File: config.mk
export PLATFORM = asap7
export DESIGN_NAME = adder_entry_sequencer
export DESIGN_NICKNAME = d
export VERILOG_FILES = /design/src/rtl/keyboard_adder_pkg.sv /design/src/rtl/bcd_adder_n.sv /design/src/rtl/adder_entry_sequencer.sv
export SDC_FILE = /design/constraint.sdc
export NUM_CORES = 1
export LEC_CHECK = 0
export BUFFER_PORTS_ARGS = -buffer_cell BUFx2_ASAP7_75t_R
export CAP_MARGIN = 10
export CORE_MARGIN = 1
export CORE_UTILIZATION = 50
export CORNER = WC
export DETAILED_ROUTE_END_ITERATION = 16
export PLACE_DENSITY = 0.69
export SYNTH_ARGS = -nofsm -noshare
export SYNTH_HDL_FRONTEND = slang
export SYNTH_SLANG_ARGS = --single-unit
File: constraint.sdc
# times in ps, capacitances in fF
create_clock -name clk -period 1000 [get_ports clk]
set_input_delay 200 -clock clk [delete_from_list [all_inputs] [get_ports clk]]
set_output_delay 200 -clock clk [all_outputs]
set_load 2 [all_outputs]
File: src/rtl/keyboard_adder_pkg.sv
// Shared definitions for the keypad decimal adder.
//   - key codes for the non-digit keys (digits are codes 0-9)
//   - sequencer state encoding
//   - default BCD code that blanks a display digit
package keyboard_adder_pkg;

    localparam logic [3:0] KEY_PLUS = 4'd10;
    localparam logic [3:0] KEY_EQ   = 4'd11;
    localparam logic [3:0] KEY_CLR  = 4'd12;
    localparam logic [3:0] KEY_BS   = 4'd13;

    localparam logic [3:0] DEFAULT_BLANK_CODE = 4'hF;

    typedef enum logic [1:0] {
        StEnterA = 2'd0,
        StEnterB = 2'd1,
        StCalc   = 2'd2,
        StShow   = 2'd3
    } seq_state_t;

endpackage

File: src/rtl/bcd_adder_n.sv
// Combinational ripple-carry BCD adder.
//   a_i, b_i : DIGITS packed BCD nibbles each, digit 0 in [3:0]
//   sum_o    : DIGITS+1 packed BCD nibbles; the top nibble is the final decimal carry (0 or 1)
module bcd_adder_n #(
    parameter int unsigned DIGITS = 2
) (
    input  logic [4*DIGITS-1:0]     a_i,
    input  logic [4*DIGITS-1:0]     b_i,
    output logic [4*(DIGITS+1)-1:0] sum_o
);

    always_comb begin : ripple
        logic [4:0] dsum;
        logic       carry;
        sum_o = '0;
        carry = 1'b0;
        dsum  = '0;
        for (int i = 0; i < int'(DIGITS); i++) begin
            dsum = {1'b0, a_i[4*i +: 4]} + {1'b0, b_i[4*i +: 4]} + {4'b0, carry};
            // Past 9 the binary digit sum skips the six unused codes; +6 wraps it back into BCD.
            if (dsum > 5'd9) begin
                sum_o[4*i +: 4] = dsum[3:0] + 4'd6;
                carry           = 1'b1;
            end else begin
                sum_o[4*i +: 4] = dsum[3:0];
                carry           = 1'b0;
            end
        end
        sum_o[4*DIGITS +: 4] = {3'b0, carry};
    end

endmodule

File: src/rtl/adder_entry_sequencer.sv
// Key-driven controller for the keypad decimal adder.
// Sequences operand A entry, operand B entry, a one-cycle BCD add and result display, and
// drives a packed BCD word (leading zeros blanked, digit 0 always shown) to the display driver.
//   clk       : system clock
//   clr       : synchronous active-high reset
//   key_valid : one-cycle strobe qualifying key_code
//   key_code  : 0-9 digit, 10 '+', 11 '=', 12 CLEAR, 13 BACKSPACE, 14-15 unused
//   disp_bcd  : packed BCD display word, digit 0 in [3:0], BLANK_CODE = off
//   sel_b     : high while operand B is being entered
//   state_o   : 0 ENTER_A, 1 ENTER_B, 2 CALC, 3 SHOW
//   sum_valid : one-cycle pulse when a new sum is latched
//   key_drop  : one-cycle pulse when a valid key is ignored
// All outputs are registered. Define ADDER_SEQ_BACKSPACE_EN to enable BACKSPACE editing;
// otherwise BACKSPACE is dropped like an unused code.
module adder_entry_sequencer
    import keyboard_adder_pkg::*;
#(
    parameter int unsigned DIGITS      = 2,
    parameter int unsigned DISP_DIGITS = 8,
    parameter logic [3:0]  BLANK_CODE  = DEFAULT_BLANK_CODE
) (
    input  logic                     clk,
    input  logic                     clr,
    input  logic                     key_valid,
    input  logic [3:0]               key_code,
    output logic [4*DISP_DIGITS-1:0] disp_bcd,
    output logic                     sel_b,
    output logic [1:0]               state_o,
    output logic                     sum_valid,
    output logic                     key_drop
);

    localparam int unsigned OP_W  = 4 * DIGITS;
    localparam int unsigned SUM_W = 4 * (DIGITS + 1);
    localparam int unsigned CNT_W = $clog2(DIGITS + 1);
    localparam logic [CNT_W-1:0] CNT_MAX = CNT_W'(DIGITS);

    seq_state_t             state_q, state_d;
    logic [OP_W-1:0]        a_q, a_d, b_q, b_d;
    logic [CNT_W-1:0]       cnt_a_q, cnt_a_d, cnt_b_q, cnt_b_d;
    logic [SUM_W-1:0]       sum_q, sum_d, add_sum, disp_val;
    logic                   drop_d, sum_valid_d, is_digit;
    logic [4*DISP_DIGITS-1:0] disp_q;
    logic                   sel_b_q, sum_valid_q, drop_q;

    // Right-aligns a value on the display, blanking leading zeros and unused upper positions.
    function automatic logic [4*DISP_DIGITS-1:0] blank_fmt(input logic [SUM_W-1:0] val);
        logic [4*DISP_DIGITS-1:0] r;
        logic                     lead;
        r    = {DISP_DIGITS{BLANK_CODE}};
        lead = 1'b1;
        for (int i = int'(DIGITS); i >= 0; i--) begin
            if (lead && (val[4*i +: 4] == 4'd0) && (i != 0)) begin
                r[4*i +: 4] = BLANK_CODE;
            end else begin
                lead        = 1'b0;
                r[4*i +: 4] = val[4*i +: 4];
            end
        end
        return r;
    endfunction

    bcd_adder_n #(
        .DIGITS (DIGITS)
    ) u_bcd_adder (
        .a_i   (a_q),
        .b_i   (b_q),
        .sum_o (add_sum)
    );

    assign is_digit = (key_code <= 4'd9);

    always_comb begin
        state_d     = state_q;
        a_d         = a_q;
        b_d         = b_q;
        cnt_a_d     = cnt_a_q;
        cnt_b_d     = cnt_b_q;
        sum_d       = sum_q;
        drop_d      = 1'b0;
        sum_valid_d = 1'b0;

        unique case (state_q)
            StEnterA: begin
                if (key_valid) begin
                    if (is_digit) begin
                        if (cnt_a_q == CNT_MAX) begin
                            drop_d = 1'b1;
                        end else begin
                            a_d     = (a_q << 4) | OP_W'(key_code);
                            cnt_a_d = cnt_a_q + 1'b1;
                        end
                    end else if (key_code == KEY_PLUS) begin
                        state_d = StEnterB;
                        b_d     = '0;
                        cnt_b_d = '0;
                    end
`ifdef ADDER_SEQ_BACKSPACE_EN
                    else if ((key_code == KEY_BS) && (cnt_a_q != '0)) begin
                        a_d     = a_q >> 4;
                        cnt_a_d = cnt_a_q - 1'b1;
                    end
`endif
                    else begin
                        drop_d = 1'b1;
                    end
                end
            end
            StEnterB: begin
                if (key_valid) begin
                    if (is_digit) begin
                        if (cnt_b_q == CNT_MAX) begin
                            drop_d = 1'b1;
                        end else begin
                            b_d     = (b_q << 4) | OP_W'(key_code);
                            cnt_b_d = cnt_b_q + 1'b1;
                        end
                    end else if (key_code == KEY_EQ) begin
                        state_d = StCalc;
                    end
`ifdef ADDER_SEQ_BACKSPACE_EN
                    else if ((key_code == KEY_BS) && (cnt_b_q != '0)) begin
                        b_d     = b_q >> 4;
                        cnt_b_d = cnt_b_q - 1'b1;
                    end
`endif
                    else begin
                        drop_d = 1'b1;
                    end
                end
            end
            StCalc: begin
                state_d     = StShow;
                sum_d       = add_sum;
                sum_valid_d = 1'b1;
                drop_d      = key_valid;
            end
            StShow: begin
                if (key_valid) begin
                    if (is_digit) begin
                        state_d = StEnterA;
                        a_d     = OP_W'(key_code);
                        cnt_a_d = CNT_W'(1);
                        b_d     = '0;
                        cnt_b_d = '0;
                    end else begin
                        drop_d = 1'b1;
                    end
                end
            end
        endcase

        // CLEAR overrides everything above, including completion of CALC.
        if (key_valid && (key_code == KEY_CLR)) begin
            state_d     = StEnterA;
            a_d         = '0;
            b_d         = '0;
            cnt_a_d     = '0;
            cnt_b_d     = '0;
            sum_d       = '0;
            drop_d      = 1'b0;
            sum_valid_d = 1'b0;
        end
    end

    // Display follows the next state so it updates together with the accepting key.
    always_comb begin
        unique case (state_d)
            StEnterA: disp_val = {4'h0, a_d};
            StEnterB: disp_val = {4'h0, b_d};
            default:  disp_val = sum_d;
        endcase
    end

    always_ff @(posedge clk) begin
        if (clr) begin
            state_q     <= StEnterA;
            a_q         <= '0;
            b_q         <= '0;
            cnt_a_q     <= '0;
            cnt_b_q     <= '0;
            sum_q       <= '0;
            disp_q      <= blank_fmt('0);
            sel_b_q     <= 1'b0;
            sum_valid_q <= 1'b0;
            drop_q      <= 1'b0;
        end else begin
            state_q     <= state_d;
            a_q         <= a_d;
            b_q         <= b_d;
            cnt_a_q     <= cnt_a_d;
            cnt_b_q     <= cnt_b_d;
            sum_q       <= sum_d;
            disp_q      <= blank_fmt(disp_val);
            sel_b_q     <= (state_d == StEnterB);
            sum_valid_q <= sum_valid_d;
            drop_q      <= drop_d;
        end
    end

    assign disp_bcd  = disp_q;
    assign sel_b     = sel_b_q;
    assign state_o   = state_q;
    assign sum_valid = sum_valid_q;
    assign key_drop  = drop_q;

endmodule

### Yosys cells after proc, flatten, opt, wreduce, memory -nomap -nowiden

Cells that the tools add are included.

| cells by class | value |
|---|---|
| $add $sub $neg | 7 |
| magnitude comparators | 3 |
| equality and inequality tests | 19 |
| muxes and demuxes | 63 |
| bitwise logic cells | 2 |
| reductions and logical operators | 13 |

Operators by type and width:

| operator | count |
|---|---|
| 8-bit two-way mux | 15 |
| 2-bit two-way mux | 22 |
| 12-bit two-way mux | 2 |
| 12-bit case mux with 2 select lines | 1 |
| 8-bit case mux with 3 select lines | 1 |
| 2-bit != test, second input constant | 10 |
| 8-bit by 4-bit bitwise OR with 8-bit output | 2 |
| 8-bit case mux with 2 select lines | 1 |
| 1-bit two-way mux | 15 |
| 4-bit equality test, second input constant | 3 |
| 4-bit by 4-bit adder with 5-bit output | 2 |
| 5-bit by 4-bit greater-than comparator with 1-bit output, second input constant | 2 |
| 9-bit AND reduction | 1 |
| 4-bit by 3-bit adder with 4-bit output, second input constant | 2 |
| 2-bit equality test, second input constant | 4 |
| 4-bit logical NOT | 2 |
| 4-bit two-way mux | 2 |
| 2-bit case mux with 4 select lines | 1 |
| 2-bit case mux with 3 select lines | 1 |
| 6-bit AND reduction | 1 |
| 2-bit OR reduction | 3 |
| 5-bit by 1-bit adder with 5-bit output | 1 |
| 2-bit by 1-bit adder with 2-bit output, second input constant | 2 |
| 2-bit by 1-bit equality test with 1-bit output, second input constant | 2 |
| other kinds (7) | 9 |

| word-level totals | value |
|---|---|
| bits in registers | 69 |
| bits of input ports | 7 |
| output and inout bits | 37 |
| word-level logic and storage cells | 120 |

### Longest topological paths before layout

| logic depth | value |
|---|---|
| word-level depth | 14 |
| mapped depth | 18 |
| gate-level depth less buffers | 18 |

### Hierarchy

Synthesis repeated with hierarchy kept, for this count alone.

| second synthesis, totals | value |
|---|---|
| cells, all modules | 413 |
| area total of the unflattened synthesis | 49.980 um^2 |

By module, submodules not included:

| module | instances | cells each | area each (um^2) |
|---|---|---|---|
| adder_entry_sequencer | 1 | 349 | 43.361 |
| bcd_adder_n | 1 | 64 | 6.619 |

### Worst setup path before layout

Ideal clock, no wire load.

| path | value |
|---|---|
| kind | reg2reg |
| start | register a_q[0] |
| end | register disp_q[7], in the netlist disp_bcd[7] |
| data arrival time | 895.4 ps |
| slack | 76.4 ps |
| cell stages (with the launch flop) | 18 |
| buffers on the path | 0 |
| clock period less this slack | 923.6 ps |
| cell sequence | DFFHQNx1 > OR2x2 > MAJx2 > MAJx2 > FAx1 > INVx1 > OAI21x1 > FAx1 > INVx1 > FAx1 > XNOR2x2 > XOR2x2 > OA211x2 > OR4x1 > NAND2x1 > OA221x2 > AND2x4 > AO21x2 |

| on the way | value |
|---|---|
| word-level cells in the longest chain between the ends | 14 |
| elaborated cells between the ends (all ways) | 23 |
| those cells by class | add/sub: 3; order compare: 2; mux: 13; bitwise: 1; reduce/logical: 4 |

Ends and longest elaborated chain:

| element | line | text |
|---|---|---|
| start: declaration | adder_entry_sequencer.sv:39 | `logic [OP_W-1:0] a_q, a_d, b_q, b_d;` |
| start signal: assignment | adder_entry_sequencer.sv:178 | `a_q <= '0;` |
| start signal: assignment | adder_entry_sequencer.sv:189 | `a_q <= a_d;` |
| 4-bit by 4-bit adder with 5-bit output | bcd_adder_n.sv:19 | `dsum = {1'b0, a_i[4*i +: 4]} + {1'b0, b_i[4*i +: 4]} + {4'b0, carry};` |
| 5-bit by 4-bit greater-than comparator with 1-bit output | bcd_adder_n.sv:21 | `if (dsum > 5'd9) begin` |
| 1-bit two-way mux | bcd_adder_n.sv:21 |  |
| 5-bit by 1-bit adder with 5-bit output | bcd_adder_n.sv:19 |  |
| 5-bit by 4-bit greater-than comparator with 1-bit output | bcd_adder_n.sv:21 |  |
| 1-bit two-way mux | bcd_adder_n.sv:21 |  |
| 12-bit two-way mux | adder_entry_sequencer.sv:83 | `unique case (state_q)` |
| 12-bit two-way mux | adder_entry_sequencer.sv:154 | `if (key_valid && (key_code == KEY_CLR)) begin` |
| 12-bit case mux with 2 select lines (*) | adder_entry_sequencer.sv:168 | `unique case (state_d)` |
| 4-bit logical NOT | adder_entry_sequencer.sv:53 | `if (lead && (val[4*i +: 4] == 4'd0) && (i != 0)) begin` |
| 1-bit two-way mux | adder_entry_sequencer.sv:53 |  |
| 1-bit two-way mux | adder_entry_sequencer.sv:176 | `if (clr) begin` |
| 1-bit logical AND | adder_entry_sequencer.sv:53 |  |
| 2-bit OR reduction (no line) | -- |  |
| end signal: assignment | adder_entry_sequencer.sv:183 | `disp_q <= blank_fmt('0);` |
| end signal: assignment | adder_entry_sequencer.sv:194 | `disp_q <= blank_fmt(disp_val);` |
| end: declaration | adder_entry_sequencer.sv:43 | `logic [4*DISP_DIGITS-1:0] disp_q;` |

Every way passes the cells marked *; elsewhere a longest branch is shown, timed or not. The select of a mux whose other input is x is not followed.
A chain may end at the register's enable or synchronous reset.

### Final worst setup path

Ends and elaborated chain as after synthesis.

==> results.sh <==
export IMPL_status="finished clean"
export IMPL_hold_viol=0
export IMPL_critPathRequiredTime_ps=1069
export IMPL_cp_max_fo=6
export IMPL_grt_overflow_total=0
export IMPL_powerDensity_nw_per_um2=2133
export IMPL_path_class="flip-flop to flip-flop"
export IMPL_drv_slew=0
export IMPL_r2r_cells=17
export IMPL_worstSetupStartpointType="flip-flop"
export IMPL_hold_depth=2
export IMPL_core_area_um2=84.77
export IMPL_synth_area_leader_cell="DFFHQNx1"
export IMPL_cts_buffers=5
export IMPL_ant_nets=0
export IMPL_hold_path_class="flip-flop to flip-flop"
export IMPL_ys_async_sr_fraction_pct=0
export IMPL_drt_iter0_markers=63
export IMPL_multi_input_area_um2=24.01
export IMPL_r2r_end="disp_bcd[7]$_SDFF_PP1_"
export IMPL_holdWs_ps=90.77
export IMPL_numPortBuffers=23
export IMPL_initial_core_util_pct=51.12
export IMPL_antenna_cells=0
export IMPL_drt_wl_total_um=818
export IMPL_fin_nets=373
export IMPL_die_height_um=11.31
export IMPL_die_x_um=11.31
export IMPL_worst_path_buf_inv=2
export IMPL_r2r_start="a_q[0]$_SDFF_PP0_"
export IMPL_cts_root_buf="BUFx2"
export IMPL_grt_use_total_pct=8.177
export IMPL_drive_gt1_share_pct=34.16
export IMPL_dr_pass1_iters=4
export IMPL_rows=34
export IMPL_finalSetupViolations=0
export IMPL_final_cell_mix="DFFHQNx1, INVx1, BUFx2, AND2x2, AO21x1"
export IMPL_holdPathEnd="sum_q[2]$_SDFF_PP0_"
export IMPL_yosysTopAreaCellShare_pct=32.97
export IMPL_p_int_uw=74.00
export IMPL_p_seq_share_pct=48.5
export IMPL_rsz0062_at_grt="false"
export IMPL_grt_pass1_wl_mm=1.325
export IMPL_stdcell_count=431
export IMPL_syn_area_um2=43.33
export IMPL_ys_ff_latch=49
export IMPL_yosys_warnings=1
export IMPL_cpMostUsedCell="FAx1"
export IMPL_regArea_um2=14.29
export IMPL_endpoint_kind="flip-flop"
export IMPL_viasPerCell=6.780
export IMPL_switching_share_pct=25.27
export IMPL_path_clk_slew_ps=77
export IMPL_fillers=442
export IMPL_placedCellCount=420
export IMPL_max_cap_violations=0
export IMPL_slew_headroom_pct=30.46
export IMPL_hpwl_um=624.1
export IMPL_synth_area_leaders="DFFHQNx1, AND2x2, BUFx2, AO21x1, NAND2x1"
export IMPL_cp_arrival_ps=1028
export IMPL_syn_inst=345
export IMPL_grt_max_degree=21
export IMPL_path_cells="OR2x2, MAJx2, MAJx2, FAx1, INVx1, OAI21x1, FAx1, INVx1, FAx1, XNOR2x2, XOR2x2, OA211x2, OR4x1, NAND2x1, OA221x2, AND2x4, AO21x2"
export IMPL_fin_worst_skew_ps=12.80
export IMPL_area_growth_pct=7.974
export IMPL_synthDistinctLibCells=45
export IMPL_p_sw_uw=25.22
export IMPL_cts_tree="done"
export IMPL_ff2ff_setup_slack_ps=40
export IMPL_fin_crit_sh_pct=95.95
export IMPL_critical_path_top_delay_family="adder cells"
export IMPL_vias=2922
export IMPL_min_from="sum_q[2]$_SDFF_PP0_"
export IMPL_synth_ff_type="DFFHQNx1"
export IMPL_clkLatencyLatePin_ps=92
export IMPL_syn_mean_instance_area_um2=0.1256
export IMPL_period_needed_ps=959.5
export IMPL_drcViolationCount=0
export IMPL_grt_pass1_vias=2770
export IMPL_fin_setup_tns_ps=0
export IMPL_p_comb_share_pct=14.3
export IMPL_routabilityCongestion=0.5397
export IMPL_seq_area_frac_synth_pct=32.97
export IMPL_die_area_um2=127.9
export IMPL_cts_max_level=2
export IMPL_cpPeakStageDelay_ps=108
export IMPL_avgRoutedWirePerCell_um=1.898
export IMPL_p_clk_share_pct=37.2
export IMPL_max_freq_ghz=1.042
export IMPL_worst_slew_pin_slew_ps=222.5
export IMPL_worst_path_max_delay_cell="FAx1"
export IMPL_cts_num_sinks=49
export IMPL_io_pins=44
export IMPL_ctsLongestPathBuffers=2
export IMPL_cellLeakagePower_nw=592.2
export IMPL_vdd_drop_max_mv=1.130
export IMPL_final_common_cell="DFFHQNx1"
==> state kept, by name, summed over array words and instances (netlist names) <==
signal / cells
a_q: 8
b_q: 8
cnt_a_q: 2
cnt_b_q: 2
disp_bcd: 12
key_drop: 1
sel_b: 1
state_o: 2
sum_q: 12
sum_valid: 1
==> worst max path at each step <==
stage	endpoint	start	depth (start not counted)
floorplan	disp_bcd[7]$_SDFF_PP1_	a_q[0]$_SDFF_PP0_	17
finish	disp_bcd[7]$_SDFF_PP1_	a_q[0]$_SDFF_PP0_	17
global placement	disp_bcd[7]$_SDFF_PP1_	a_q[0]$_SDFF_PP0_	17
CTS	disp_bcd[7]$_SDFF_PP1_	a_q[0]$_SDFF_PP0_	17
detailed placement	disp_bcd[7]$_SDFF_PP1_	a_q[0]$_SDFF_PP0_	17
global route	disp_bcd[7]$_SDFF_PP1_	a_q[0]$_SDFF_PP0_	17
==> cell usage after synthesis, types with 2 or more instances <==
cell type,count
OA31x2,2
BUFx3,2
AO221x1,5
AND3x1,16
OR2x2,8
NAND2x1,21
INVx2,3
OAI21x1,6
BUFx6f,3
OR3x1,5
OA211x2,11
NOR3x1,3
OR4x1,4
AND4x1,2
OA22x2,4
DFFHQNx1,49
AOI211x1,4
XOR2x2,3
AO21x2,2
MAJx2,5
XNOR2x2,6
OA21x2,11
FAx1,4
BUFx2,31
NOR2x1,14
AO32x1,5
AND2x2,26
AO22x1,4
OAI22x1,4
AO21x1,24
AOI221x1,2
AOI21x1,6
INVx1,38
==> repair_timing <==
action | 4_1_cts | 5_1_grt
setup endpoints to repair | 0 | 2
hold buffers | 0 | 0
endpoints found under the hold margin | 0 | 0
resized for setup | 0 | 0
setup buffers | 0 | 3
==> routing by layer <==
| layer | routed length [um] | up-vias | global-route usage (%) |
|---|---|---|---|
| M4 | 87 | 22 | 2.763 |
| M1 | - | 1162 | - |
| M6 | 0 | 0 | 0 |
| M5 | 23 | 0 | 1.899 |
| M3 | 407 | 149 | 17.15 |
| M7 | 0 | - | 0 |
| M2 | 300 | 1589 | 17.91 |
==> worst register-to-register path, stage by stage (launching register included) <==
cell and delay (ps):
DFFHQNx1 96, OR2x2 44, MAJx2 44, MAJx2 47, FAx1 108, INVx1 37, OAI21x1 32, FAx1 58
INVx1 36, FAx1 54, XNOR2x2 72, XOR2x2 54, OA211x2 59, OR4x1 64, NAND2x1 28, OA221x2 43
AND2x4 32, AO21x2 29
==> logic make-up after synthesis <==
group                      Yosys count  synth area share [%]
xor gates and xnor gates             9                 3.331
AOI/OAI and AO/OA                   93                 26.08
adders and majority gates            9                 3.398
and+or+nand+nor                    104                 22.61
other                                1                0.1009
buffers and inverters               80                 11.51
DFF                                 49                 32.97
==> power by group through the flow <==
| stage | logic, mW | clock network [mW] | registers, mW |
|---|---|---|---|
| 6_report | 0.0143 | 0.0371 | 0.0484 |
| 5_1_grt | 0.0150 | 0.0387 | 0.0485 |
| 4_1_cts | 0.0142 | 0.0373 | 0.0484 |
| 3_5_place_dp | 0.0141 | 0 | 0.0503 |
| 3_3_place_gp | 0.0141 | 0 | 0.0503 |
| 2_1_floorplan | 0.0133 | 0 | 0.0501 |
==> per-stage QoR <==
| stage | power (mW) | cell area [um2] | setup WS, ps | util (%) |
|---|---|---|---|---|
| final | 0.09980 | 46.79 | 40.46 | 55.19 |
| after global routing | 0.1022 | 46.79 | 7.404 | 55.19 |
| after CTS | 0.09993 | 46.57 | 31.10 | 54.94 |
| after detailed placement | 0.06439 | 44.98 | 53.58 | 53.06 |
| after global placement | 0.06430 | 44.98 | 73.11 | 53.06 |
| after floorplan | 0.06336 | 44.16 | 76.44 | - |
==> cell type report <==
class | instances | area share [%]
clock inverter | 1 | 0.7479
tap | 68 | 4.238
inverter | 43 | 4.269
sequential | 49 | 30.54
tie | 20 | 1.870
multi-input combinational | 215 | 51.32
clock buffer | 7 | 2.649
timing repair buffer | 28 | 4.363
Note: power is estimated with default switching activity, not from simulation.
